This design was run with a modified .lib file in place of the original IHP SG13G2 PDK's. Gate delays, capacitances and power were changed (see the excerpt below), so these are not the results of the original IHP SG13G2. The PDK's .lef, .gds and wire RC files are unchanged.

$ cat src/rtl/alu_input_seq_if.sv
// Button/switch inputs and captured operand/opcode outputs of the ALU input sequencer.
// master drives buttons and switches; slave (the sequencer) drives the captured values and strobes.
interface alu_input_seq_if;
    logic        btn_a;
    logic        btn_b;
    logic        btn_f;
    logic [31:0] SW;
    logic [31:0] a_out;
    logic [31:0] b_out;
    logic [3:0]  op_out;
    logic        exec_pulse;
    logic [1:0]  state;
    logic        ignored_pulse;

    modport master (
        output btn_a, btn_b, btn_f, SW,
        input  a_out, b_out, op_out, exec_pulse, state, ignored_pulse
    );

    modport slave (
        input  btn_a, btn_b, btn_f, SW,
        output a_out, b_out, op_out, exec_pulse, state, ignored_pulse
    );
endinterface

$ cat src/rtl/alu_input_seq.sv
// Sync/debounce three buttons, capture A, B, opcode in order, then strobe exec for one cycle.
// Latency: raw rise before edge E0 -> capture visible after E0+DB_CYCLES+3.
// Backpressure: none; presses arriving in the wrong state are dropped and flagged on ignored_pulse.
module alu_input_seq #(
    parameter int DB_CYCLES = 1000000,
    parameter int CNT_W     = 20
) (
    input  logic         clk,
    input  logic         rst,
    alu_input_seq_if.slave bus
);

    typedef enum logic [1:0] {
        IDLE    = 2'd0,
        HAVE_A  = 2'd1,
        HAVE_AB = 2'd2,
        EXEC    = 2'd3
    } state_t;

    localparam logic [CNT_W-1:0] CNT_LAST = CNT_W'(DB_CYCLES - 1);

    // Bit 0 = A, bit 1 = B, bit 2 = F throughout.
    logic [2:0]       btn_raw;
    logic [2:0]       s1, s2, db, db_d, press;
    logic [CNT_W-1:0] cnt [3];

    state_t      st_q, st_d;
    logic [31:0] a_q, a_d, b_q, b_d;
    logic [3:0]  op_q, op_d;
    logic        ign_q, ign_d;

    logic win_a, win_b, win_f, lost;

    assign btn_raw = {bus.btn_f, bus.btn_b, bus.btn_a};

    always_ff @(posedge clk) begin
        if (rst) begin
            s1    <= '0;
            s2    <= '0;
            db    <= '0;
            db_d  <= '0;
            press <= '0;
            for (int i = 0; i < 3; i++) cnt[i] <= '0;
        end else begin
            s1    <= btn_raw;
            s2    <= s1;
            db_d  <= db;
            press <= db & ~db_d;
            // Any return to the accepted level restarts the stability count.
            for (int i = 0; i < 3; i++) begin
                if (s2[i] == db[i]) begin
                    cnt[i] <= '0;
                end else if (cnt[i] == CNT_LAST) begin
                    db[i]  <= s2[i];
                    cnt[i] <= '0;
                end else begin
                    cnt[i] <= cnt[i] + CNT_W'(1);
                end
            end
        end
    end

    // Fixed priority A > B > F; any losing press in the same cycle is reported.
    assign win_a = press[0];
    assign win_b = press[1] & ~press[0];
    assign win_f = press[2] & ~press[1] & ~press[0];
    assign lost  = (press[0] & (press[1] | press[2])) | (press[1] & press[2]);

    always_comb begin
        st_d  = st_q;
        a_d   = a_q;
        b_d   = b_q;
        op_d  = op_q;
        ign_d = lost;
        case (st_q)
            IDLE: begin
                if (win_a) begin
                    a_d  = bus.SW;
                    st_d = HAVE_A;
                end else if (win_b || win_f) begin
                    ign_d = 1'b1;
                end
            end
            HAVE_A: begin
                if (win_a) begin
                    a_d = bus.SW;
                end else if (win_b) begin
                    b_d  = bus.SW;
                    st_d = HAVE_AB;
                end else if (win_f) begin
                    ign_d = 1'b1;
                end
            end
            HAVE_AB: begin
                if (win_a) begin
                    a_d  = bus.SW;
                    st_d = HAVE_A;
                end else if (win_b) begin
                    b_d = bus.SW;
                end else if (win_f) begin
                    op_d = bus.SW[3:0];
                    st_d = EXEC;
                end
            end
            EXEC: begin
                // Single-cycle state; A/B behave as in HAVE_AB, F cannot re-enter EXEC back to back.
                st_d = HAVE_AB;
                if (win_a) begin
                    a_d  = bus.SW;
                    st_d = HAVE_A;
                end else if (win_b) begin
                    b_d = bus.SW;
                end else if (win_f) begin
                    ign_d = 1'b1;
                end
            end
            default: st_d = IDLE;
        endcase
    end

    always_ff @(posedge clk) begin
        if (rst) begin
            st_q  <= IDLE;
            a_q   <= '0;
            b_q   <= '0;
            op_q  <= '0;
            ign_q <= 1'b0;
        end else begin
            st_q  <= st_d;
            a_q   <= a_d;
            b_q   <= b_d;
            op_q  <= op_d;
            ign_q <= ign_d;
        end
    end

    assign bus.a_out         = a_q;
    assign bus.b_out         = b_q;
    assign bus.op_out        = op_q;
    assign bus.exec_pulse    = (st_q == EXEC);
    assign bus.state         = st_q;
    assign bus.ignored_pulse = ign_q;

endmodule

$ cat src/flat_wrapper.sv
// flat-port wrapper written by rule: the top's interface ports become plain ports
module alu_input_seq_flat 
#(
    parameter int DB_CYCLES = 1000000,
    parameter int CNT_W     = 20
)
  (clk, rst, bus_btn_a, bus_btn_b, bus_btn_f, bus_SW, bus_a_out, bus_b_out, bus_op_out, bus_exec_pulse, bus_state, bus_ignored_pulse);
  alu_input_seq_if bus_i ();
  input  logic clk;
  input  logic rst;
  input wire logic [$bits(bus_i.btn_a)-1:0] bus_btn_a;
  input wire logic [$bits(bus_i.btn_b)-1:0] bus_btn_b;
  input wire logic [$bits(bus_i.btn_f)-1:0] bus_btn_f;
  input wire logic [$bits(bus_i.SW)-1:0] bus_SW;
  output wire logic [$bits(bus_i.a_out)-1:0] bus_a_out;
  output wire logic [$bits(bus_i.b_out)-1:0] bus_b_out;
  output wire logic [$bits(bus_i.op_out)-1:0] bus_op_out;
  output wire logic [$bits(bus_i.exec_pulse)-1:0] bus_exec_pulse;
  output wire logic [$bits(bus_i.state)-1:0] bus_state;
  output wire logic [$bits(bus_i.ignored_pulse)-1:0] bus_ignored_pulse;
  assign bus_i.btn_a = bus_btn_a;
  assign bus_i.btn_b = bus_btn_b;
  assign bus_i.btn_f = bus_btn_f;
  assign bus_i.SW = bus_SW;
  assign bus_a_out = bus_i.a_out;
  assign bus_b_out = bus_i.b_out;
  assign bus_op_out = bus_i.op_out;
  assign bus_exec_pulse = bus_i.exec_pulse;
  assign bus_state = bus_i.state;
  assign bus_ignored_pulse = bus_i.ignored_pulse;
  alu_input_seq #(.DB_CYCLES(DB_CYCLES), .CNT_W(CNT_W)) u_core (.clk(clk), .rst(rst), .bus(bus_i));
endmodule
$ cat config.mk
export PLATFORM = ihp-sg13g2
export DESIGN_NAME = alu_input_seq_flat
export DESIGN_NICKNAME = d
export VERILOG_FILES = /design/src/rtl/alu_input_seq_if.sv /design/src/rtl/alu_input_seq.sv /design/src/flat_wrapper.sv
export SDC_FILE = /design/constraint.sdc
export NUM_CORES = 1
export LEC_CHECK = 0
export BUFFER_PORTS_ARGS = -buffer_cell sg13g2_buf_4
export CORE_MARGIN = 18
export CORE_UTILIZATION = 28
export DETAILED_ROUTE_END_ITERATION = 6
export LIB_FILES = /design/modified/sg13g2_stdcell_typ_1p20V_25C.lib
export PLACE_DENSITY = 0.53
export SLEW_MARGIN = 20
export SYNTH_ARGS = -nofsm -noshare
export SYNTH_HDL_FRONTEND = slang
export SYNTH_SLANG_ARGS = --single-unit
$ cat constraint.sdc
create_clock -name clk -period 1.9 [get_ports clk]
set_clock_uncertainty 0.15 [all_clocks]
set_input_delay 0.38 -clock clk [delete_from_list [all_inputs] [get_ports clk]]
set_output_delay 0.38 -clock clk [all_outputs]
set_load 0.02 [all_outputs]
$ cat ihp-sg13g2_excerpts/config.mk
# Some lines of ihp-sg13g2/config.mk
# A value set with ?= is a default, which the design's own settings replace.
export DONT_USE_CELLS += \
sg13g2_lgcp_1 \
sg13g2_sighold \
sg13g2_slgcp_1 \
sg13g2_dfrbp_2
export IO_PLACER_V ?= Metal2
export IO_PLACER_H ?= Metal3
export MIN_ROUTING_LAYER    ?= Metal2
export MAX_ROUTING_LAYER    ?= Metal5
$ cat ihp-sg13g2_excerpts/tech.lef
# Some lines of ihp-sg13g2/lef/sg13g2_tech.lef
LAYER Metal2
  TYPE ROUTING ;
  DIRECTION VERTICAL ;
  PITCH 0.48 ;
  WIDTH 0.20 ;
END Metal2
LAYER Metal3
  TYPE ROUTING ;
  DIRECTION HORIZONTAL ;
  PITCH 0.42 ;
  WIDTH 0.20 ;
END Metal3
LAYER Metal4
  TYPE ROUTING ;
  DIRECTION VERTICAL ;
  PITCH 0.48 ;
  WIDTH 0.20 ;
END Metal4
LAYER Metal5
  TYPE ROUTING ;
  DIRECTION HORIZONTAL ;
  PITCH 0.42 ;
  WIDTH 0.20 ;
END Metal5
# Some lines of ihp-sg13g2/lef/sg13g2_stdcell.lef
SITE CoreSite
  CLASS CORE ;
  SIZE 0.48 BY 3.78 ;
END CoreSite
$ cat ihp-sg13g2_excerpts/setRC.tcl
# Some lines of ihp-sg13g2/setRC.tcl
# Resistance in kohm and capacitance in pF, per um of wire. Final timing uses extracted values instead.
set_layer_rc -layer Metal2 -resistance 2.53519E-03 -capacitance 1.69121E-04
set_layer_rc -layer Metal3 -resistance 1.54329E-03 -capacitance 1.82832E-04
set_layer_rc -layer Metal4 -resistance 6.31424E-04 -capacitance 1.66454E-04
set_layer_rc -layer Metal5 -resistance 6.84051E-04 -capacitance 8.57431E-05
set_wire_rc -signal -resistance 2.07259E-03 -capacitance 1.73072E-04
set_wire_rc -clock -resistance 2.48603E-03 -capacitance 1.44812E-04
$ cat ihp-sg13g2_excerpts/modified/cells.lib
/* modified .lib (not the original values) */
/* Excerpt of the modified library that the flow read. Cells: for some kinds of gate, the type with
   the most instances after synthesis of run 1. Some cells of the worst setup path after synthesis
   of run 1 are included. Some of that path's arcs have their delay table, with only the index
   points near the path's slews and loads. The other tables are samples, cut to their first index
   points. Other cells, attributes and tables are omitted. */
/* /design/modified/sg13g2_stdcell_typ_1p20V_25C.lib (modified) */
library (sg13g2_stdcell_typ_1p20V_25C) {
  delay_model : table_lookup;
  capacitive_load_unit (1,pf);
  leakage_power_unit : "1pW";
  time_unit : "1ns";
  voltage_unit : "1V";
  input_threshold_pct_fall : 50;
  input_threshold_pct_rise : 50;
  nom_voltage : 1.2;
  output_threshold_pct_fall : 50;
  output_threshold_pct_rise : 50;
  slew_lower_threshold_pct_fall : 20;
  slew_lower_threshold_pct_rise : 20;
  slew_upper_threshold_pct_fall : 80;
  slew_upper_threshold_pct_rise : 80;
  power_lut_template (POWER_7x7ds1) {
    variable_1 : input_transition_time;
    variable_2 : total_output_net_capacitance;
  }
  lu_table_template (TIMING_DELAY_7x7ds1) {
    variable_1 : input_net_transition;
    variable_2 : total_output_net_capacitance;
  }
  power_lut_template (passive_POWER_7x1ds1) {
    variable_1 : input_transition_time;
  }
  cell (sg13g2_a21oi_1) {
    area : 9.072;
    cell_leakage_power : 136.228;
    pin (Y) {
      direction : "output";
      function : "!((A1*A2)+B1)";
      max_capacitance : 0.3;
      timing () {
        related_pin : "A1";
        timing_sense : negative_unate;
        timing_type : combinational;
        cell_rise (TIMING_DELAY_7x7ds1) {
          index_1 ("0.0186, 0.0966, 0.174");
          index_2 ("0.001, 0.0234, 0.039");
          values ( \
            "0.0501939, 0.191212, 0.287548", \
            "0.0777331, 0.225943, 0.322732", \
            "0.0928082, 0.255144, 0.353164" \
          );
        }
      }
      internal_power () {
        related_pin : "B1";
        rise_power (POWER_7x7ds1) {
          index_1 ("0.0186, 0.0966, 0.174");
          index_2 ("0.001, 0.0234");
          values ( \
            "0.00321898, 0.00386123", \
            "0.00313366, 0.00350401", \
            "0.0033547, 0.00339413" \
          );
        }
      }
    }
    pin (A1) {
      direction : "input";
      capacitance : 0.00385782;
      rise_capacitance : 0.00382198;
      fall_capacitance : 0.00389366;
    }
    pin (A2) {
      direction : "input";
      capacitance : 0.00390335;
      rise_capacitance : 0.00396265;
      fall_capacitance : 0.00384404;
    }
    pin (B1) {
      direction : "input";
      capacitance : 0.00368421;
      rise_capacitance : 0.00377446;
      fall_capacitance : 0.00359397;
    }
  }
  cell (sg13g2_and2_1) {
    area : 9.072;
    cell_leakage_power : 145.867;
    pin (X) {
      direction : "output";
      function : "(A*B)";
      max_capacitance : 0.3;
      timing () {
        related_pin : "A";
        timing_sense : positive_unate;
        timing_type : combinational;
        cell_rise (TIMING_DELAY_7x7ds1) {
          index_1 ("0.0186, 0.0966, 0.174");
          index_2 ("0.001, 0.0234, 0.039");
          values ( \
            "0.0689494, 0.140485, 0.185936", \
            "0.102427, 0.174975, 0.220347", \
            "0.124395, 0.197803, 0.24341" \
          );
        }
      }
    }
    pin (A) {
      direction : "input";
      capacitance : 0.00259341;
      rise_capacitance : 0.00259526;
      fall_capacitance : 0.00259155;
    }
    pin (B) {
      direction : "input";
      capacitance : 0.00258684;
      rise_capacitance : 0.00264129;
      fall_capacitance : 0.00253239;
    }
  }
  cell (sg13g2_buf_1) {
    area : 7.2576;
    cell_leakage_power : 154.444;
    pin (X) {
      direction : "output";
      function : "A";
      max_capacitance : 0.3;
    }
    pin (A) {
      direction : "input";
      capacitance : 0.0027387;
      rise_capacitance : 0.0027742;
      fall_capacitance : 0.0027032;
    }
  }
  cell (sg13g2_buf_8) {
    area : 23.5872;
    pin (X) {
      direction : "output";
      function : "A";
      max_capacitance : 2.4;
      timing () {
        related_pin : "A";
        timing_sense : positive_unate;
        timing_type : combinational;
        cell_rise (TIMING_DELAY_7x7ds1) {
          index_1 ("0.0186, 0.0966, 0.174, 0.3294");
          index_2 ("0.001, 0.1872");
          values ( \
            "0.0402267, 0.0926719", \
            "0.0674485, 0.12074", \
            "0.0851587, 0.139864", \
            "0.110768, 0.168687" \
          );
        }
      }
    }
    pin (A) {
      direction : "input";
      capacitance : 0.0103646;
      rise_capacitance : 0.0105377;
      fall_capacitance : 0.0101915;
    }
  }
  cell (sg13g2_dfrbpq_1) {
    area : 48.9888;
    cell_leakage_power : 694.302;
    pin (Q) {
      direction : "output";
      function : "IQ";
      max_capacitance : 0.3;
      timing () {
        related_pin : "CLK";
        timing_sense : non_unate;
        timing_type : rising_edge;
        cell_rise (TIMING_DELAY_7x7ds1) {
          index_1 ("0.0186, 0.0966, 0.174");
          index_2 ("0.001, 0.0234");
          values ( \
            "0.186011, 0.263652", \
            "0.230721, 0.309045", \
            "0.261267, 0.339448" \
          );
        }
      }
    }
    pin (CLK) {
      direction : "input";
      capacitance : 0.00329592;
      rise_capacitance : 0.00353353;
      fall_capacitance : 0.00301871;
      internal_power () {
        rise_power (passive_POWER_7x1ds1) {
          index_1 ("0.0186, 0.0966, 0.174");
          values ( \
            "0.0164597, 0.0158841, 0.0159235" \
          );
        }
      }
    }
    pin (D) {
      direction : "input";
      capacitance : 0.00168935;
      rise_capacitance : 0.00167734;
      fall_capacitance : 0.00170137;
    }
    pin (RESET_B) {
      direction : "input";
      capacitance : 0.00605313;
      rise_capacitance : 0.00606494;
      fall_capacitance : 0.00604327;
    }
    ff (IQ,IQN) {
      clear : "RESET_B'";
      clocked_on : "CLK";
      next_state : "D";
    }
  }
  cell (sg13g2_inv_1) {
    area : 5.4432;
    cell_leakage_power : 43.4722;
    pin (Y) {
      direction : "output";
      function : "!(A)";
      max_capacitance : 0.3;
      timing () {
        related_pin : "A";
        timing_sense : negative_unate;
        timing_type : combinational;
        cell_rise (TIMING_DELAY_7x7ds1) {
          index_1 ("0.0186, 0.0966");
          index_2 ("0.001, 0.0234");
          values ( \
            "0.0158348, 0.0653706", \
            "0.0306717, 0.0980818" \
          );
        }
      }
    }
    pin (A) {
      direction : "input";
      capacitance : 0.00372769;
      rise_capacitance : 0.00379496;
      fall_capacitance : 0.00366042;
    }
  }
  cell (sg13g2_mux2_1) {
    area : 18.144;
    cell_leakage_power : 229.095;
    pin (X) {
      direction : "output";
      function : "(!S*A0)+(S*A1)";
      max_capacitance : 0.3;
      timing () {
        related_pin : "A0";
        timing_sense : positive_unate;
        timing_type : combinational;
        cell_rise (TIMING_DELAY_7x7ds1) {
          index_1 ("0.0186, 0.0966");
          index_2 ("0.001, 0.0234, 0.039");
          values ( \
            "0.0614324, 0.116346, 0.150862", \
            "0.0890472, 0.144219, 0.178811" \
          );
        }
      }
    }
    pin (A0) {
      direction : "input";
      capacitance : 0.00369813;
      rise_capacitance : 0.0037546;
      fall_capacitance : 0.00364165;
    }
    pin (A1) {
      direction : "input";
      capacitance : 0.00383653;
      rise_capacitance : 0.00389278;
      fall_capacitance : 0.00378029;
    }
    pin (S) {
      direction : "input";
      capacitance : 0.00671691;
      rise_capacitance : 0.00677846;
      fall_capacitance : 0.00665536;
    }
  }
  cell (sg13g2_nand2_1) {
    area : 7.2576;
    cell_leakage_power : 116.181;
    pin (Y) {
      direction : "output";
      function : "!(A*B)";
      max_capacitance : 0.3;
      internal_power () {
        related_pin : "B";
        rise_power (POWER_7x7ds1) {
          index_1 ("0.0186, 0.0966, 0.174");
          index_2 ("0.001, 0.0234");
          values ( \
            "0.0031074, 0.00334243", \
            "0.00286439, 0.00312558", \
            "0.00304971, 0.00302734" \
          );
        }
      }
    }
    pin (A) {
      direction : "input";
      capacitance : 0.00409802;
      rise_capacitance : 0.00415725;
      fall_capacitance : 0.00403879;
    }
    pin (B) {
      direction : "input";
      capacitance : 0.00422893;
      rise_capacitance : 0.00439636;
      fall_capacitance : 0.00406148;
    }
  }
  cell (sg13g2_nand2_2) {
    area : 10.8864;
    pin (Y) {
      direction : "output";
      function : "!(A*B)";
      max_capacitance : 0.6;
      timing () {
        related_pin : "B";
        timing_sense : negative_unate;
        timing_type : combinational;
        cell_rise (TIMING_DELAY_7x7ds1) {
          index_1 ("0.0966, 0.174, 0.3294");
          index_2 ("0.001, 0.0468, 0.078");
          values ( \
            "0.0551132, 0.15086, 0.201468", \
            "0.0691553, 0.189892, 0.245899", \
            "0.0877559, 0.25121, 0.321101" \
          );
        }
      }
    }
    pin (A) {
      direction : "input";
      capacitance : 0.0079401;
      rise_capacitance : 0.00807159;
      fall_capacitance : 0.00780862;
    }
    pin (B) {
      direction : "input";
      capacitance : 0.00811264;
      rise_capacitance : 0.00845228;
      fall_capacitance : 0.00777301;
    }
  }
  cell (sg13g2_nand4_1) {
    area : 10.8864;
    pin (Y) {
      direction : "output";
      function : "!(A*B*C*D)";
      max_capacitance : 0.3;
      timing () {
        related_pin : "B";
        timing_sense : negative_unate;
        timing_type : combinational;
        cell_fall (TIMING_DELAY_7x7ds1) {
          index_1 ("0.0966, 0.174");
          index_2 ("0.001, 0.0234, 0.039");
          values ( \
            "0.109728, 0.317784, 0.4567", \
            "0.130556, 0.352102, 0.492039" \
          );
        }
      }
    }
    pin (A) {
      direction : "input";
      capacitance : 0.00407686;
      rise_capacitance : 0.00412151;
      fall_capacitance : 0.0040322;
    }
    pin (B) {
      direction : "input";
      capacitance : 0.00427468;
      rise_capacitance : 0.00441191;
      fall_capacitance : 0.00413744;
    }
    pin (C) {
      direction : "input";
      capacitance : 0.00430128;
      rise_capacitance : 0.00445656;
      fall_capacitance : 0.004146;
    }
    pin (D) {
      direction : "input";
      capacitance : 0.00425906;
      rise_capacitance : 0.0044322;
      fall_capacitance : 0.00408594;
    }
  }
  cell (sg13g2_nor2_1) {
    area : 7.2576;
    cell_leakage_power : 57.2172;
    pin (Y) {
      direction : "output";
      function : "!(A+B)";
      max_capacitance : 0.3;
      timing () {
        related_pin : "B";
        timing_sense : negative_unate;
        timing_type : combinational;
        cell_fall (TIMING_DELAY_7x7ds1) {
          index_1 ("0.0186, 0.0966, 0.174");
          index_2 ("0.001, 0.0234");
          values ( \
            "0.0195254, 0.0656291", \
            "0.0384449, 0.106605", \
            "0.0485438, 0.1372" \
          );
        }
      }
    }
    pin (A) {
      direction : "input";
      capacitance : 0.0031319;
      rise_capacitance : 0.00310255;
      fall_capacitance : 0.00316126;
    }
    pin (B) {
      direction : "input";
      capacitance : 0.00300663;
      rise_capacitance : 0.00308255;
      fall_capacitance : 0.0029307;
    }
  }
  cell (sg13g2_nor2_2) {
    area : 10.8864;
    pin (Y) {
      direction : "output";
      function : "!(A+B)";
      max_capacitance : 0.3;
      timing () {
        related_pin : "A";
        timing_sense : negative_unate;
        timing_type : combinational;
        cell_rise (TIMING_DELAY_7x7ds1) {
          index_1 ("0.0966, 0.174, 0.3294");
          index_2 ("0.001, 0.0234, 0.039");
          values ( \
            "0.055828, 0.121839, 0.162915", \
            "0.0663855, 0.14305, 0.186522", \
            "0.0788908, 0.17665, 0.22665" \
          );
        }
      }
    }
    pin (A) {
      direction : "input";
      capacitance : 0.00597742;
      rise_capacitance : 0.00593033;
      fall_capacitance : 0.00602451;
    }
    pin (B) {
      direction : "input";
      capacitance : 0.00577245;
      rise_capacitance : 0.00592365;
      fall_capacitance : 0.00562124;
    }
  }
  cell (sg13g2_o21ai_1) {
    area : 9.072;
    cell_leakage_power : 86.1152;
    pin (Y) {
      direction : "output";
      function : "!((A1+A2)*B1)";
      max_capacitance : 0.3;
      timing () {
        related_pin : "A1";
        timing_sense : negative_unate;
        timing_type : combinational;
        cell_rise (TIMING_DELAY_7x7ds1) {
          index_1 ("0.0186, 0.0966");
          index_2 ("0.001, 0.0234, 0.039");
          values ( \
            "0.0641678, 0.214682, 0.317745", \
            "0.0915344, 0.245791, 0.349125" \
          );
        }
      }
    }
    pin (A1) {
      direction : "input";
      capacitance : 0.00401214;
      rise_capacitance : 0.00412237;
      fall_capacitance : 0.00390191;
    }
    pin (A2) {
      direction : "input";
      capacitance : 0.00397531;
      rise_capacitance : 0.00419777;
      fall_capacitance : 0.00375286;
    }
    pin (B1) {
      direction : "input";
      capacitance : 0.00381946;
      rise_capacitance : 0.00392655;
      fall_capacitance : 0.00371237;
    }
  }
  cell (sg13g2_or3_1) {
    area : 12.7008;
    cell_leakage_power : 141.431;
    pin (X) {
      direction : "output";
      function : "(A+B+C)";
      max_capacitance : 0.3;
      timing () {
        related_pin : "A";
        timing_sense : positive_unate;
        timing_type : combinational;
        cell_rise (TIMING_DELAY_7x7ds1) {
          index_1 ("0.0186, 0.0966, 0.174");
          index_2 ("0.001, 0.0234, 0.039");
          values ( \
            "0.050354, 0.103114, 0.137207", \
            "0.0822448, 0.135312, 0.169375", \
            "0.103926, 0.157845, 0.191878" \
          );
        }
      }
    }
    pin (A) {
      direction : "input";
      capacitance : 0.00241263;
      rise_capacitance : 0.00242247;
      fall_capacitance : 0.0024028;
    }
    pin (B) {
      direction : "input";
      capacitance : 0.0023507;
      rise_capacitance : 0.00238487;
      fall_capacitance : 0.00231652;
    }
    pin (C) {
      direction : "input";
      capacitance : 0.00223486;
      rise_capacitance : 0.00232443;
      fall_capacitance : 0.00214531;
    }
  }
  cell (sg13g2_tiehi) {
    area : 7.2576;
    cell_leakage_power : 67.3567;
    pin (L_HI) {
      direction : "output";
      function : "1";
    }
  }
  cell (sg13g2_xor2_1) {
    area : 14.5152;
    cell_leakage_power : 175.576;
    pin (X) {
      direction : "output";
      function : "(A^B)";
      max_capacitance : 0.3;
      timing () {
        related_pin : "A";
        timing_sense : non_unate;
        timing_type : combinational;
        cell_rise (TIMING_DELAY_7x7ds1) {
          index_1 ("0.0186, 0.0966");
          index_2 ("0.001, 0.0234, 0.039");
          values ( \
            "0.0452192, 0.146814, 0.216395", \
            "0.0672515, 0.172301, 0.242109" \
          );
        }
      }
    }
    pin (A) {
      direction : "input";
      capacitance : 0.00764121;
      rise_capacitance : 0.00773215;
      fall_capacitance : 0.00755025;
    }
    pin (B) {
      direction : "input";
      capacitance : 0.00683036;
      rise_capacitance : 0.0069383;
      fall_capacitance : 0.00672242;
    }
  }
}
Results with the modified .lib:
Word level (Yosys, flattened, before mapping)
Memory sizes are Yosys's and may differ from the RTL's.
Index checks and enable logic that the tools add are counted.
- input port bits: 37
- logic and storage cells: 126
- output and inout bits: 72
- memories: 1
- register bits: 86
- bits in writable memories: 60
- memory list (name ; words ; width ; rd ports ; clocked after Yosys merged registers in ; write ports ; RTL line ; text):
    u_core.cnt ; 3 ; 20 ; 3 ; 0 ; 3 ; alu_input_seq.sv:25 ; logic [CNT_W-1:0] cnt [3];
- reduce and logical (&&, ||, !) cells: 11
- mux-type cells: 60
- bitwise operators: 24
- equality and inequality tests: 15
- $add $sub $neg: 3
- operators with widths (operator ; count):
    $mux 20 ; 9
    $mux 32 ; 2
    $add 20x1->20 const B ; 3
    $eq 20x20->1 const B ; 3
    $mux 1 ; 40
    $mux 2 ; 7
    $or 1x1->1 ; 11
    $pmux 2 s4 ; 1
    $ne 2x1->1 const B ; 3
    $not 1->1 ; 6
    $reduce_and 2->1 ; 3
    $and 1x1->1 ; 5
    $reduce_and 5->1 ; 1
    $eq 2x2->1 const B ; 2
    $reduce_and 4->1 ; 1
    $reduce_or 4->1 ; 1
    $and 3x3->3 ; 1
    $eq 1x1->1 ; 3
    $ne 3x1->1 const B ; 1
    $ne 3x2->1 const B ; 1
    $not 3->3 ; 1
    $reduce_and 3->1 ; 1
    $reduce_or 3->1 ; 1
    $eq 2x1->1 const B ; 1
    other kinds (5) ; 5

Depth between registers and ports, before layout
Gate-level depths: netlist of run 1.
- word-level depth: 7
- gate-level depth with buffers: 7
- gate-level depth less buffers: 5

Worst setup path after synthesis of run 1
No wires, ideal clock.
- kind: register -> register
- start point: memory u_core.cnt[1][0]
- end point: memory u_core.cnt[1][0]
- data arrival time: 1265 ps
- data required time: 1605 ps
- buffers on the path: 1
- clock period less this slack: 1561 ps
- path slack: 339 ps
- cell stages (with the launch flop): 7
- path through: dfrbpq_1 nand4_1 nor2_2 nand4_1 nand2_2 buf_8 nor2_1
- RTL lines (what ; RTL line):
    start: declaration ; alu_input_seq.sv:25

Use of the excerpt's cells after synthesis of run 1
- instances and area (library cell ; count ; area (um^2)):
    dfrbpq_1 ; 146 ; 7152.4
    nand2_1 ; 112 ; 812.9
    a21oi_1 ; 67 ; 607.8
    nor2_1 ; 66 ; 479.0
    buf_1 ; 39 ; 283.0
    xor2_1 ; 33 ; 479.0
    nand4_1 ; 15 ; 163.3
    inv_1 ; 9 ; 49.0
    and2_1 ; 8 ; 72.6
    mux2_1 ; 7 ; 127.0
    or3_1 ; 4 ; 50.8
    o21ai_1 ; 2 ; 18.1
    buf_8 ; 1 ; 23.6
    nand2_2 ; 1 ; 10.9
    nor2_2 ; 1 ; 10.9
    tiehi ; 1 ; 7.3
    other types (9) ; 137 ; 1467.8
    all cells ; 649 ; 11815.4

Slew, load and delay along the worst setup path after synthesis of run 1
No wires, ideal clock.
- kind: register -> register
- clock arrival at the launching flip-flop: 0.0000 ns
- arc by arc (library cell ; timing arc ; transitions ; slew at the input (ns) ; fanout ; output load (pF) ; cell delay (ns)):
    dfrbpq_1 ; CLK->Q ; rise->rise ; 0.0000 ; 5 ; 0.0231 ; 0.2519
    nand4_1 ; B->Y ; rise->fall ; 0.1215 ; 4 ; 0.0188 ; 0.2852
    nor2_2 ; A->Y ; fall->rise ; 0.2714 ; 6 ; 0.0289 ; 0.1808
    nand4_1 ; B->Y ; rise->fall ; 0.1446 ; 2 ; 0.0144 ; 0.2523
    nand2_2 ; B->Y ; fall->rise ; 0.2247 ; 10 ; 0.0385 ; 0.1854
    buf_8 ; A->X ; rise->rise ; 0.1450 ; 10 ; 0.0310 ; 0.0873
    nor2_1 ; B->Y ; rise->fall ; 0.0249 ; 1 ; 0.0017 ; 0.0225
- data arrival time: 1.2654 ns
- data required time: 1.6047 ns
- path slack: 0.3394 ns

Results with the modified .lib:
==> results of run 1 <==
## worst max-delay path, stage by stage, from the launching register on
cell and delay [ps]:
dfrbpq_1 280, nand4_1 210, nor2_2 170, nand4_1 280, nand2_2 180, buf_1 140
nor2_1 60
## state kept, by name, indices dropped and copies added, names as in the netlist, 3 cells and up
register	flops
u_core.bus.op_out	4
u_core.cnt	60
u_core.bus.a_out	32
u_core.bus.b_out	32
u_core.db	3
u_core.press	3
u_core.db_d	3
u_core.s1	3
u_core.s2	3
## area by class of cell
cell class / instances / share of cell area
sequential: 146 / 0.4456
multi-input combinational: 453 / 0.2679
timing repair buffer: 155 / 0.1189
clock buffer: 49 / 0.09371
tie: 146 / 0.06602
clock inverter: 14 / 0.004748
inverter: 9 / 0.003052
## Yosys cell counts
master      n
nand3_1    23
inv_1       9
tiehi       1
nor4_1      8
xnor2_1    26
and2_1      8
nor2_1     66
mux2_1      7
nand4_1    15
dfrbpq_1  146
buf_1      39
and3_1      7
a21oi_1    67
o21ai_1     2
and4_1      6
nand2_1   112
nor2b_1    23
nor2_2      1
nand2_2     1
buf_8       1
xor2_1     33
nor3_1      8
or3_1       4
nand2b_1   35
mux2_2      1
## cells in the final DEF (no fill, tap or decap), types with 2 or more instances in the layout
cell,instances
dfrbpq_1,146
tiehi,146
nand2_1,112
buf_4,108
a21oi_1,67
nor2_1,66
buf_1,47
nand2b_1,35
xor2_1,33
buf_8,33
xnor2_1,26
inv_1,23
nand3_1,23
nor2b_1,23
buf_16,16
nand4_1,15
and2_1,8
nor4_1,8
nor3_1,8
and3_1,7
mux2_1,7
and4_1,6
or3_1,4
o21ai_1,2
## kinds of logic (layout without fill, tap and decap cells)
logic type | Yosys count | count (layout) | share of synthesized area
compound gates | 69 | 69 | 0.05298
xor+xnor | 59 | 59 | 0.07248
buf+inv | 49 | 227 | 0.03010
flops | 146 | 146 | 0.6053
mux | 8 | 8 | 0.01244
other cells | 1 | 146 | 0.0006143
simple gates | 317 | 317 | 0.2260
## routing by layer
metal | up-vias | part of all wire | track usage
Metal5 | - | 0 | 0
Metal4 | 0 | 0.0041 | 0
Metal3 | 22 | 0.49 | 0.08656
Metal2 | 2094 | 0.51 | 0.1092
Metal1 | 2729 | - | -
## report_power, final
| group | internal [uW] | switching (uW) |
|---|---|---|
| combinational | 55.7 | 82.7 |
| clock | 2990 | 1250 |
| sequential | 6230 | 3.49 |
## final timing paths
check | endpoint | slack (ps) | depth (start not counted)
setup / recovery | u_core.cnt[1][3] | 290 | 6
hold / removal | u_core.s1[0] | 90 | 2
setup reg to reg | u_core.cnt[1][3] | 290 | 6
hold reg to reg | u_core.press[2] | 110 | 1
## through the flow
stage          setup slack (ps)  std cells  utilization  area (sq um)
6_report                  286.6        972       0.3836         16050
5_1_grt                   102.4        972       0.3836         16050
4_1_cts                   233.6        972       0.3836         16050
3_5_place_dp              235.7        909       0.3459         14470
3_3_place_gp              286.6        909       0.3459         14470
2_1_floorplan             339.4        794            -         12870
==> flow_summary.json, run 1 <==
{
  "regArea_sq_um": 7152,
  "std_cell_rows": 54,
  "cts_buffers": 49,
  "post_cts_resized": 0,
  "first_iter_violations": 162,
  "hold_viol": 0,
  "taps": 0,
  "nFillCells": 2649,
  "drt-metal2-wl_mm": 10.48,
  "p_per_area_nw_per_um2": 661.2,
  "cts_buffer_depth": 3,
  "diodes": 0,
  "htreeDepth": 5,
  "yosysTopAreaCellShare": 0.6053,
  "dieWidth_microns": 241.4,
  "syn_avg_cell_area_sq_um": 18.21,
  "grt_pass1_vias": 5167,
  "synth_top_area_cell": "dfrbpq_1",
  "p_leak_uw": 1.997,
  "wire_per_inst_microns": 21.31,
  "maxCapViolations": 0,
  "root_buffer": "buf_8",
  "cp.required_ps": 1880,
  "place_congestion": 0.4430,
  "syn_area_sq_um": 11820,
  "wl_metal4_microns": 85,
  "hold_path_class": "input port to flip-flop",
  "netlist_instances": 649,
  "antenna_found_initial": 0,
  "ant_nets": 0,
  "crit_fanout": 8,
  "rsz0062_at_grt": "false",
  "drv_fanout": 1,
  "crit_path_start": "u_core.cnt[1][0]",
  "clk_pin_slew_ps": 20,
  "ctsHoldBuffers": 0,
  "ys_types": 25,
  "critPathLaunchType": "flip-flop",
  "routed_via_density": 4.985,
  "routed_wl_mm": 20.72,
  "outcome": "complete, but fails checks",
  "io_pins": 109,
  "power_uw": 10610,
  "worstMarginPinSlew_ps": 288.2,
  "wl_metal3_mm": 10.15,
  "clkLatencyLatePin_ps": 280,
  "cts_sinks": 146,
  "syn_to_final_growth_pct": 35.84,
  "max-slew-margin-rel": 0.8851,
  "overflow": 0,
  "r2r_start": "u_core.cnt[1][0]",
  "criticalPathCategory": "flip-flop to flip-flop",
  "ys_seq_elements": 146,
  "grt_usage": 0.04845,
  "finalSetupTns_ps": 0,
  "failed_checks": "max-fanout violations",
  "place_hpwl_mm": 15.81,
  "synth_area_leaders": "dfrbpq_1, nand2_1, a21oi_1",
  "drt-pass1-iter-count": 4,
  "yosysSeqAreaShare": 0.6053,
  "cts_setup_buffers": 0,
  "fin_crit_ps": 1613,
  "grt_max_degree": 17,
  "die-height_microns": 241.4,
  "fin_nets": 997,
  "finalSetupViolations": 0,
  "max_freq_mhz": 619.8,
  "cts_tree": "built",
  "ir_worst_vdd_v": 0.01449,
  "drc": 0,
  "yosys_warnings": 1,
  "worstPathArrival_ps": 1590,
  "die-area_sq_um": 58280,
  "min-delay-start": "bus_btn_a",
  "initial_core_util": 0.2824,
  "coreArea_sq_um": 41840,
  "endpoint_kind": "flip-flop",
  "holdWs_ps": 92.60,
  "grt_pass1_wl_mm": 33.10,
  "vias": 4845,
  "port_buffers": 108,
  "drive_above_1_share": 0.1646,
  "multi_input_area_sq_um": 4300,
  "maxSlewViolCount": 0,
  "finalCritPeriodShare": 0.8492
}
Power figures use the tool's default switching activity.
==> inputs of run 2 (changes only) <==
- ABC_AREA: not set -> 1
- PLACE_DENSITY: 0.53 -> 0.54
- clock period: 1.9 -> 1.4 ns (I/O delays scaled with it)
Results with the modified .lib:
==> run 2 against run 1 <==
The flow finishes with violations (max-fanout violations, negative setup slack). Cell count rose by 17%. Sequential share of layout area fell by 3.5 points. Sequential cell count stayed put. Synthesized cell count grew 6.6%. Clock power increased by 36%. Critical path depth increased by 8. Power rose by 36%. First-iteration DRC count rose by 9.3%. Routed wire length rose by 11%. Critical path type unchanged. Core utilization increased by 4.5 points. Maximum frequency down 5.4%.
==> flow_summary.json, run 2 <==
{
  "clk_pin_slew_ps": 20,
  "initial_core_util": 0.2853,
  "critPathLaunchType": "flip-flop",
  "hold_path_class": "input port to flip-flop",
  "vias": 5399,
  "endpoint_kind": "flip-flop",
  "nFillCells": 2509,
  "die-area_sq_um": 57510,
  "ys_seq_elements": 146,
  "ant_nets": 0,
  "final_common_cell": "nor2_1",
  "die-height_microns": 239.8,
  "hold_viol": 0,
  "wire_per_inst_microns": 20.23,
  "grt_usage": 0.05441,
  "routed_via_density": 4.736,
  "finalSetupTns_ps": -4264,
  "rsz0062_at_grt": "true",
  "cp_slowest_cell": "dfrbpq_2",
  "yosysSeqAreaShare": 0.6149,
  "pre_cts_ws_ps": -283.8,
  "yosysMostFrequentCell": "nor2_1",
  "std_cell_rows": 53,
  "path_buf_inv": 4,
  "max-slew-margin-rel": 0.9033,
  "maxCapViolations": 0,
  "cts_buffers": 49,
  "syn_to_final_growth_pct": 50.16,
  "synth_area_leaders": "dfrbpq_1, nor2_1, nor3_1",
  "antenna_found_initial": 0,
  "cp.required_ps": 1380,
  "outcome": "complete, but fails checks",
  "yosys_warnings": 1,
  "cts_buffer_depth": 3,
  "coreArea_sq_um": 40770,
  "clkLatencyLatePin_ps": 270,
  "dieWidth_microns": 239.8,
  "p_leak_uw": 1.827,
  "grt_max_degree": 17,
  "ys_types": 21,
  "crit_top_cell": "nor4_2",
  "syn_area_sq_um": 11630,
  "fin_ws_ps": -306.0,
  "netlist_instances": 692,
  "wl_metal3_mm": 10.46,
  "overflow": 0,
  "mostFrequentLayoutCells": "nor2_1, tiehi, dfrbpq_1, nor3_1, buf_1",
  "diodes": 0,
  "finalSetupViolations": 23,
  "first_iter_violations": 177,
  "grt_pass1_wl_mm": 36.91,
  "io_pins": 109,
  "largest_register_ffs": 60,
  "crit_fanout": 6,
  "maxSlewViolCount": 0,
  "synth_top_area_cell": "dfrbpq_1",
  "utilization": 0.4284,
  "synthTopCellsByCount": "nor2_1, dfrbpq_1, nor3_1",
  "drt-metal2-wl_mm": 12.47,
  "drc": 0,
  "syn_avg_cell_area_sq_um": 16.81,
  "root_buffer": "buf_8",
  "cts_tree": "built",
  "p_per_area_nw_per_um2": 827.8,
  "drt-pass1-iter-count": 4,
  "place_hpwl_mm": 17.47,
  "drive_above_1_share": 0.2421,
  "grt_pass1_vias": 5903,
  "worst_path_largest_cell_delay_ps": 230,
  "power_uw": 14460,
  "failed_checks": "max-fanout violations, negative setup slack",
  "yosysTopAreaCellShare": 0.6149,
  "largest_register": "u_core.cnt",
  "wl_metal4_microns": 135,
  "criticalPathCategory": "flip-flop to flip-flop",
  "ir_worst_vdd_v": 0.02104,
  "top_layer_used": "Metal4",
  "cts_sinks": 146,
  "worstMarginPinSlew_ps": 242.4,
  "worstPathArrival_ps": 1690,
  "drv_fanout": 1,
  "htreeDepth": 5,
  "fin_crit_ps": 1706,
  "crit_chain": "nand2_2 -> nor4_2 -> nand3_1 -> buf_2 -> nor4_2 -> nand2_2 -> buf_1 -> nor4_2 -> nand2_2 -> buf_4 -> nor4_2 -> nor2b_1 -> inv_1 -> nor2_2",
  "routed_wl_mm": 23.06,
  "taps": 0,
  "max_freq_mhz": 586.2,
  "finalCritPeriodShare": 1.219,
  "ys.flop_type": "dfrbpq_1",
  "port_buffers": 108,
  "fin_nets": 1164,
  "critPathTopFamily": "simple AND/OR/NAND/NOR gates",
  "place_congestion": 0.5090
}
run 2: worst reg2reg max path: cells and delay by family (launching register included):
kind,cells,stage delay [ps]
flip-flops,1,230
buffers and inverters,4,240
AND/OR/NAND/NOR,10,950
run 2: where the power goes:
part	switching, uW	internal [uW]	total, uW
Sequential	3.51	8460	8460
Combinational	120	120	240
Clock	1700	4060	5760
Total	1820	12600	14500
run 2: per-stage QoR:
stage                     std cells  instance area (sq um)  hold WS (ps)
after floorplan                 837                  12720         107.0
after global placement         1041                  15050         111.1
after detailed placement       1041                  15050         116.5
after CTS                      1146                  17180        0.1181
after global routing           1140                  17470         1.757
final                          1140                  17470         23.70
run 2: per-layer routing:
metal,up-vias,global-route usage
Metal5,-,0
Metal4,0,0
Metal3,31,0.08938
Metal2,2255,0.1328
Metal1,3113,-
run 2: timing repair:
action                                  4_1_cts  5_1_grt
pin swaps                                    10       16
endpoints found under the setup margin       33       58
setup buffers                                67       24
gates resized for setup                      23       61
endpoints found under the hold margin        17        3
hold buffers                                 17        3
run 2: cell families (layout without fill, tap and decap cells):
| family | after synthesis | in the layout | share of synthesized area |
|---|---|---|---|
| flip-flops | 146 | 146 | 0.6149 |
| AND/OR/NAND/NOR | 437 | 437 | 0.3248 |
| buffers and inverters | 93 | 396 | 0.04757 |
| other | 1 | 146 | 0.0006239 |
| AO/OA/AOI/OAI | 15 | 15 | 0.01217 |
run 2: final timing paths:
path              depth (start not counted)              from                   end  slack, ps
setup / recovery                         14  u_core.cnt[0][0]     u_core.cnt[0][18]       -310
hold / removal                            3        bus_SW[21]  u_core.bus.a_out[21]         20
setup reg to reg                         14  u_core.cnt[0][0]     u_core.cnt[0][18]       -310
hold reg to reg                           1    u_core.db_d[0]       u_core.press[0]        120
run 2: layout make-up:
type / count / area (sq um) / area share
multi-input cells: 452 / 4213 / 0.2412
clock inverters: 14 / 76.20 / 0.004363
tie cells: 146 / 1060 / 0.06066
flip-flops and latches: 146 / 7167 / 0.4103
inverters: 67 / 375.6 / 0.02150
repair buffers: 265 / 3065 / 0.1754
clock buffers: 50 / 1511 / 0.08653
==> inputs of run 3 (changes only) <==
- ABC_AREA: 1 -> 0
- CTS_CLUSTER_DIAMETER: not set -> 30
- SETUP_SLACK_MARGIN: not set -> 0.2
Results with the modified .lib:
==> run 3 against run 2 <==
The run ends with max-fanout violations unresolved. Global-route usage fell by 0.19 points. Clock power hardly changed. Non-clock buffer count increased by 13. Critical path depth down 1. Design area is 0.95% higher. Hold slack better by 8.3 ps. Register-to-register slack better by 410 ps. Cell count fell by 3.9%. Largest cell class unchanged. Highest routed layer unchanged.
==> flow_summary.json, run 3 (synthesized netlist as in run 1, its figures left out) <==
{
  "drive_above_1_share": 0.2911,
  "p_leak_uw": 1.923,
  "routed_via_density": 4.789,
  "hold_viol": 0,
  "drc": 0,
  "overflow": 0,
  "criticalPathCategory": "flip-flop to flip-flop",
  "min_path_cells": 3,
  "cts_tree": "built",
  "finalSetupViolations": 0,
  "fin_crit_ps": 1292,
  "taps": 0,
  "wire_per_inst_microns": 20.76,
  "routed_wl_mm": 22.76,
  "outcome": "complete, but fails checks",
  "grt_usage": 0.05252,
  "largest_register_ffs": 60,
  "vias": 5249,
  "cts_buffers": 49,
  "port_buffers": 108,
  "fin_nets": 1120,
  "crit_fanout": 3,
  "ant_nets": 0,
  "clkLatencyLatePin_ps": 280,
  "max-slew-margin-rel": 0.9288,
  "worstMarginPinSlew_ps": 178.6,
  "cts_sinks": 146,
  "place_hpwl_mm": 16.60,
  "drv_fanout": 1,
  "place_congestion": 0.4404,
  "htreeDepth": 5,
  "failed_checks": "max-fanout violations",
  "grt_pass1_wl_mm": 36.05,
  "root_buffer": "buf_8",
  "grt_max_degree": 17,
  "coreArea_sq_um": 41840,
  "cts_buffer_depth": 3,
  "max_freq_mhz": 774.2,
  "die-area_sq_um": 58280,
  "clk_pin_slew_ps": 20,
  "multi_input_area_sq_um": 4607,
  "antenna_found_initial": 0,
  "critPathLaunchType": "flip-flop",
  "largest_register": "u_core.cnt",
  "p_per_area_nw_per_um2": 819.5,
  "nFillCells": 2530,
  "drt-pass1-iter-count": 4,
  "mostFrequentLayoutCells": "tiehi, buf_1, dfrbpq_1, buf_4, nand2_1",
  "worstPathArrival_ps": 1260,
  "syn_to_final_growth_pct": 49.23,
  "min-delay-start": "bus_SW[27]",
  "diodes": 0,
  "regArea_sq_um": 7214,
  "ir_worst_vdd_v": 0.01338,
  "std_cell_rows": 54,
  "crit_path_start": "u_core.cnt[0][2]",
  "first_iter_violations": 165,
  "maxSlewViolCount": 0,
  "r2r_cells": 13,
  "r2r_start": "u_core.cnt[0][2]",
  "io_pins": 109,
  "final_common_cell": "tiehi",
  "grt_pass1_vias": 5720,
  "utilization": 0.4215,
  "maxCapViolations": 0,
  "holdWs_ps": 31.99,
  "dieWidth_microns": 241.4,
  "cp.required_ps": 1370,
  "hold_path_class": "input port to flip-flop",
  "finalCritPeriodShare": 0.9226,
  "rsz0062_at_grt": "true",
  "initial_core_util": 0.2824,
  "endpoint_kind": "flip-flop",
  "die-height_microns": 241.4
}
-- run 3: cell count changes in the layout (fill, tap and decap cells not counted), sizes merged, moves of 10 or more --
cell / change
a21oi: +58
inv: -59
nor4: -13
nor3: -131
nand4: +10
xnor2: +26
xor2: +33
nand3: +20
nand2: +88
buf: +30
dlygate4sd3: -16
nor2: -157
nand2b: +35
-- run 3: layer usage --
metal   vias up  GRT usage  wire, microns
Metal2     2243     0.1242          12310
Metal3       16    0.08932          10400
Metal1     2990          -              -
Metal5        -          0              0
Metal4        0          0             45
-- run 3: layout make-up --
class,instances,share of cell area
Tie cell,146,0.06009
Timing Repair Buffer,278,0.1765
Inverter,9,0.002778
Clock buffer,51,0.08623
Clock inverter,13,0.004013
Multi-Input combinational cell,453,0.2613
Sequential cell,146,0.4091
-- run 3: final timing paths --
check	endpoint	slack (ps)
max	u_core.cnt[0][5]	110
min	u_core.bus.b_out[27]	30
max reg2reg	u_core.cnt[0][5]	110
min reg2reg	u_core.press[0]	110
-- run 3: report_power, final --
group          switching, uW  internal [uW]
logic                    125            100
registers               3.04           8460
clock network           1680           4070
-- run 3: worst max-delay path, stage by stage, from the launching register on --
cell      delay (ps)
dfrbpq_2         220
nand4_1          170
buf_1             70
buf_1             40
buf_1             50
buf_1             40
buf_1             40
buf_1             40
buf_1             40
buf_1             40
buf_1             50
nor2_2            50
xnor2_1           50
nor3_1            70
-- run 3: stage by stage --
step / instances / worst slack (ps) / power, uW / TNS (ps) / cell area (sq um)
detailed placement: 943 / 58.70 / 8711 / 0 / 14920
CTS: 1068 / 136.4 / 14530 / 0 / 17220
global placement: 943 / 68.05 / 8712 / 0 / 14920
floorplan: 794 / -89.55 / 8614 / -1183 / 13140
finish: 1096 / 108.4 / 14450 / 0 / 17630
global route: 1096 / 27.62 / 14790 / 0 / 17630
-- run 3: repair_timing --
| item | in CTS | in global routing |
|---|---|---|
| gates cloned | 0 | 0 |
| gates resized for setup | 59 | 46 |
| pin swaps | 43 | 41 |
| setup buffers | 57 | 28 |
| endpoints found under the hold margin | 4 | 0 |
| hold buffers | 4 | 0 |
| endpoints found under the setup margin | 65 | 102 |
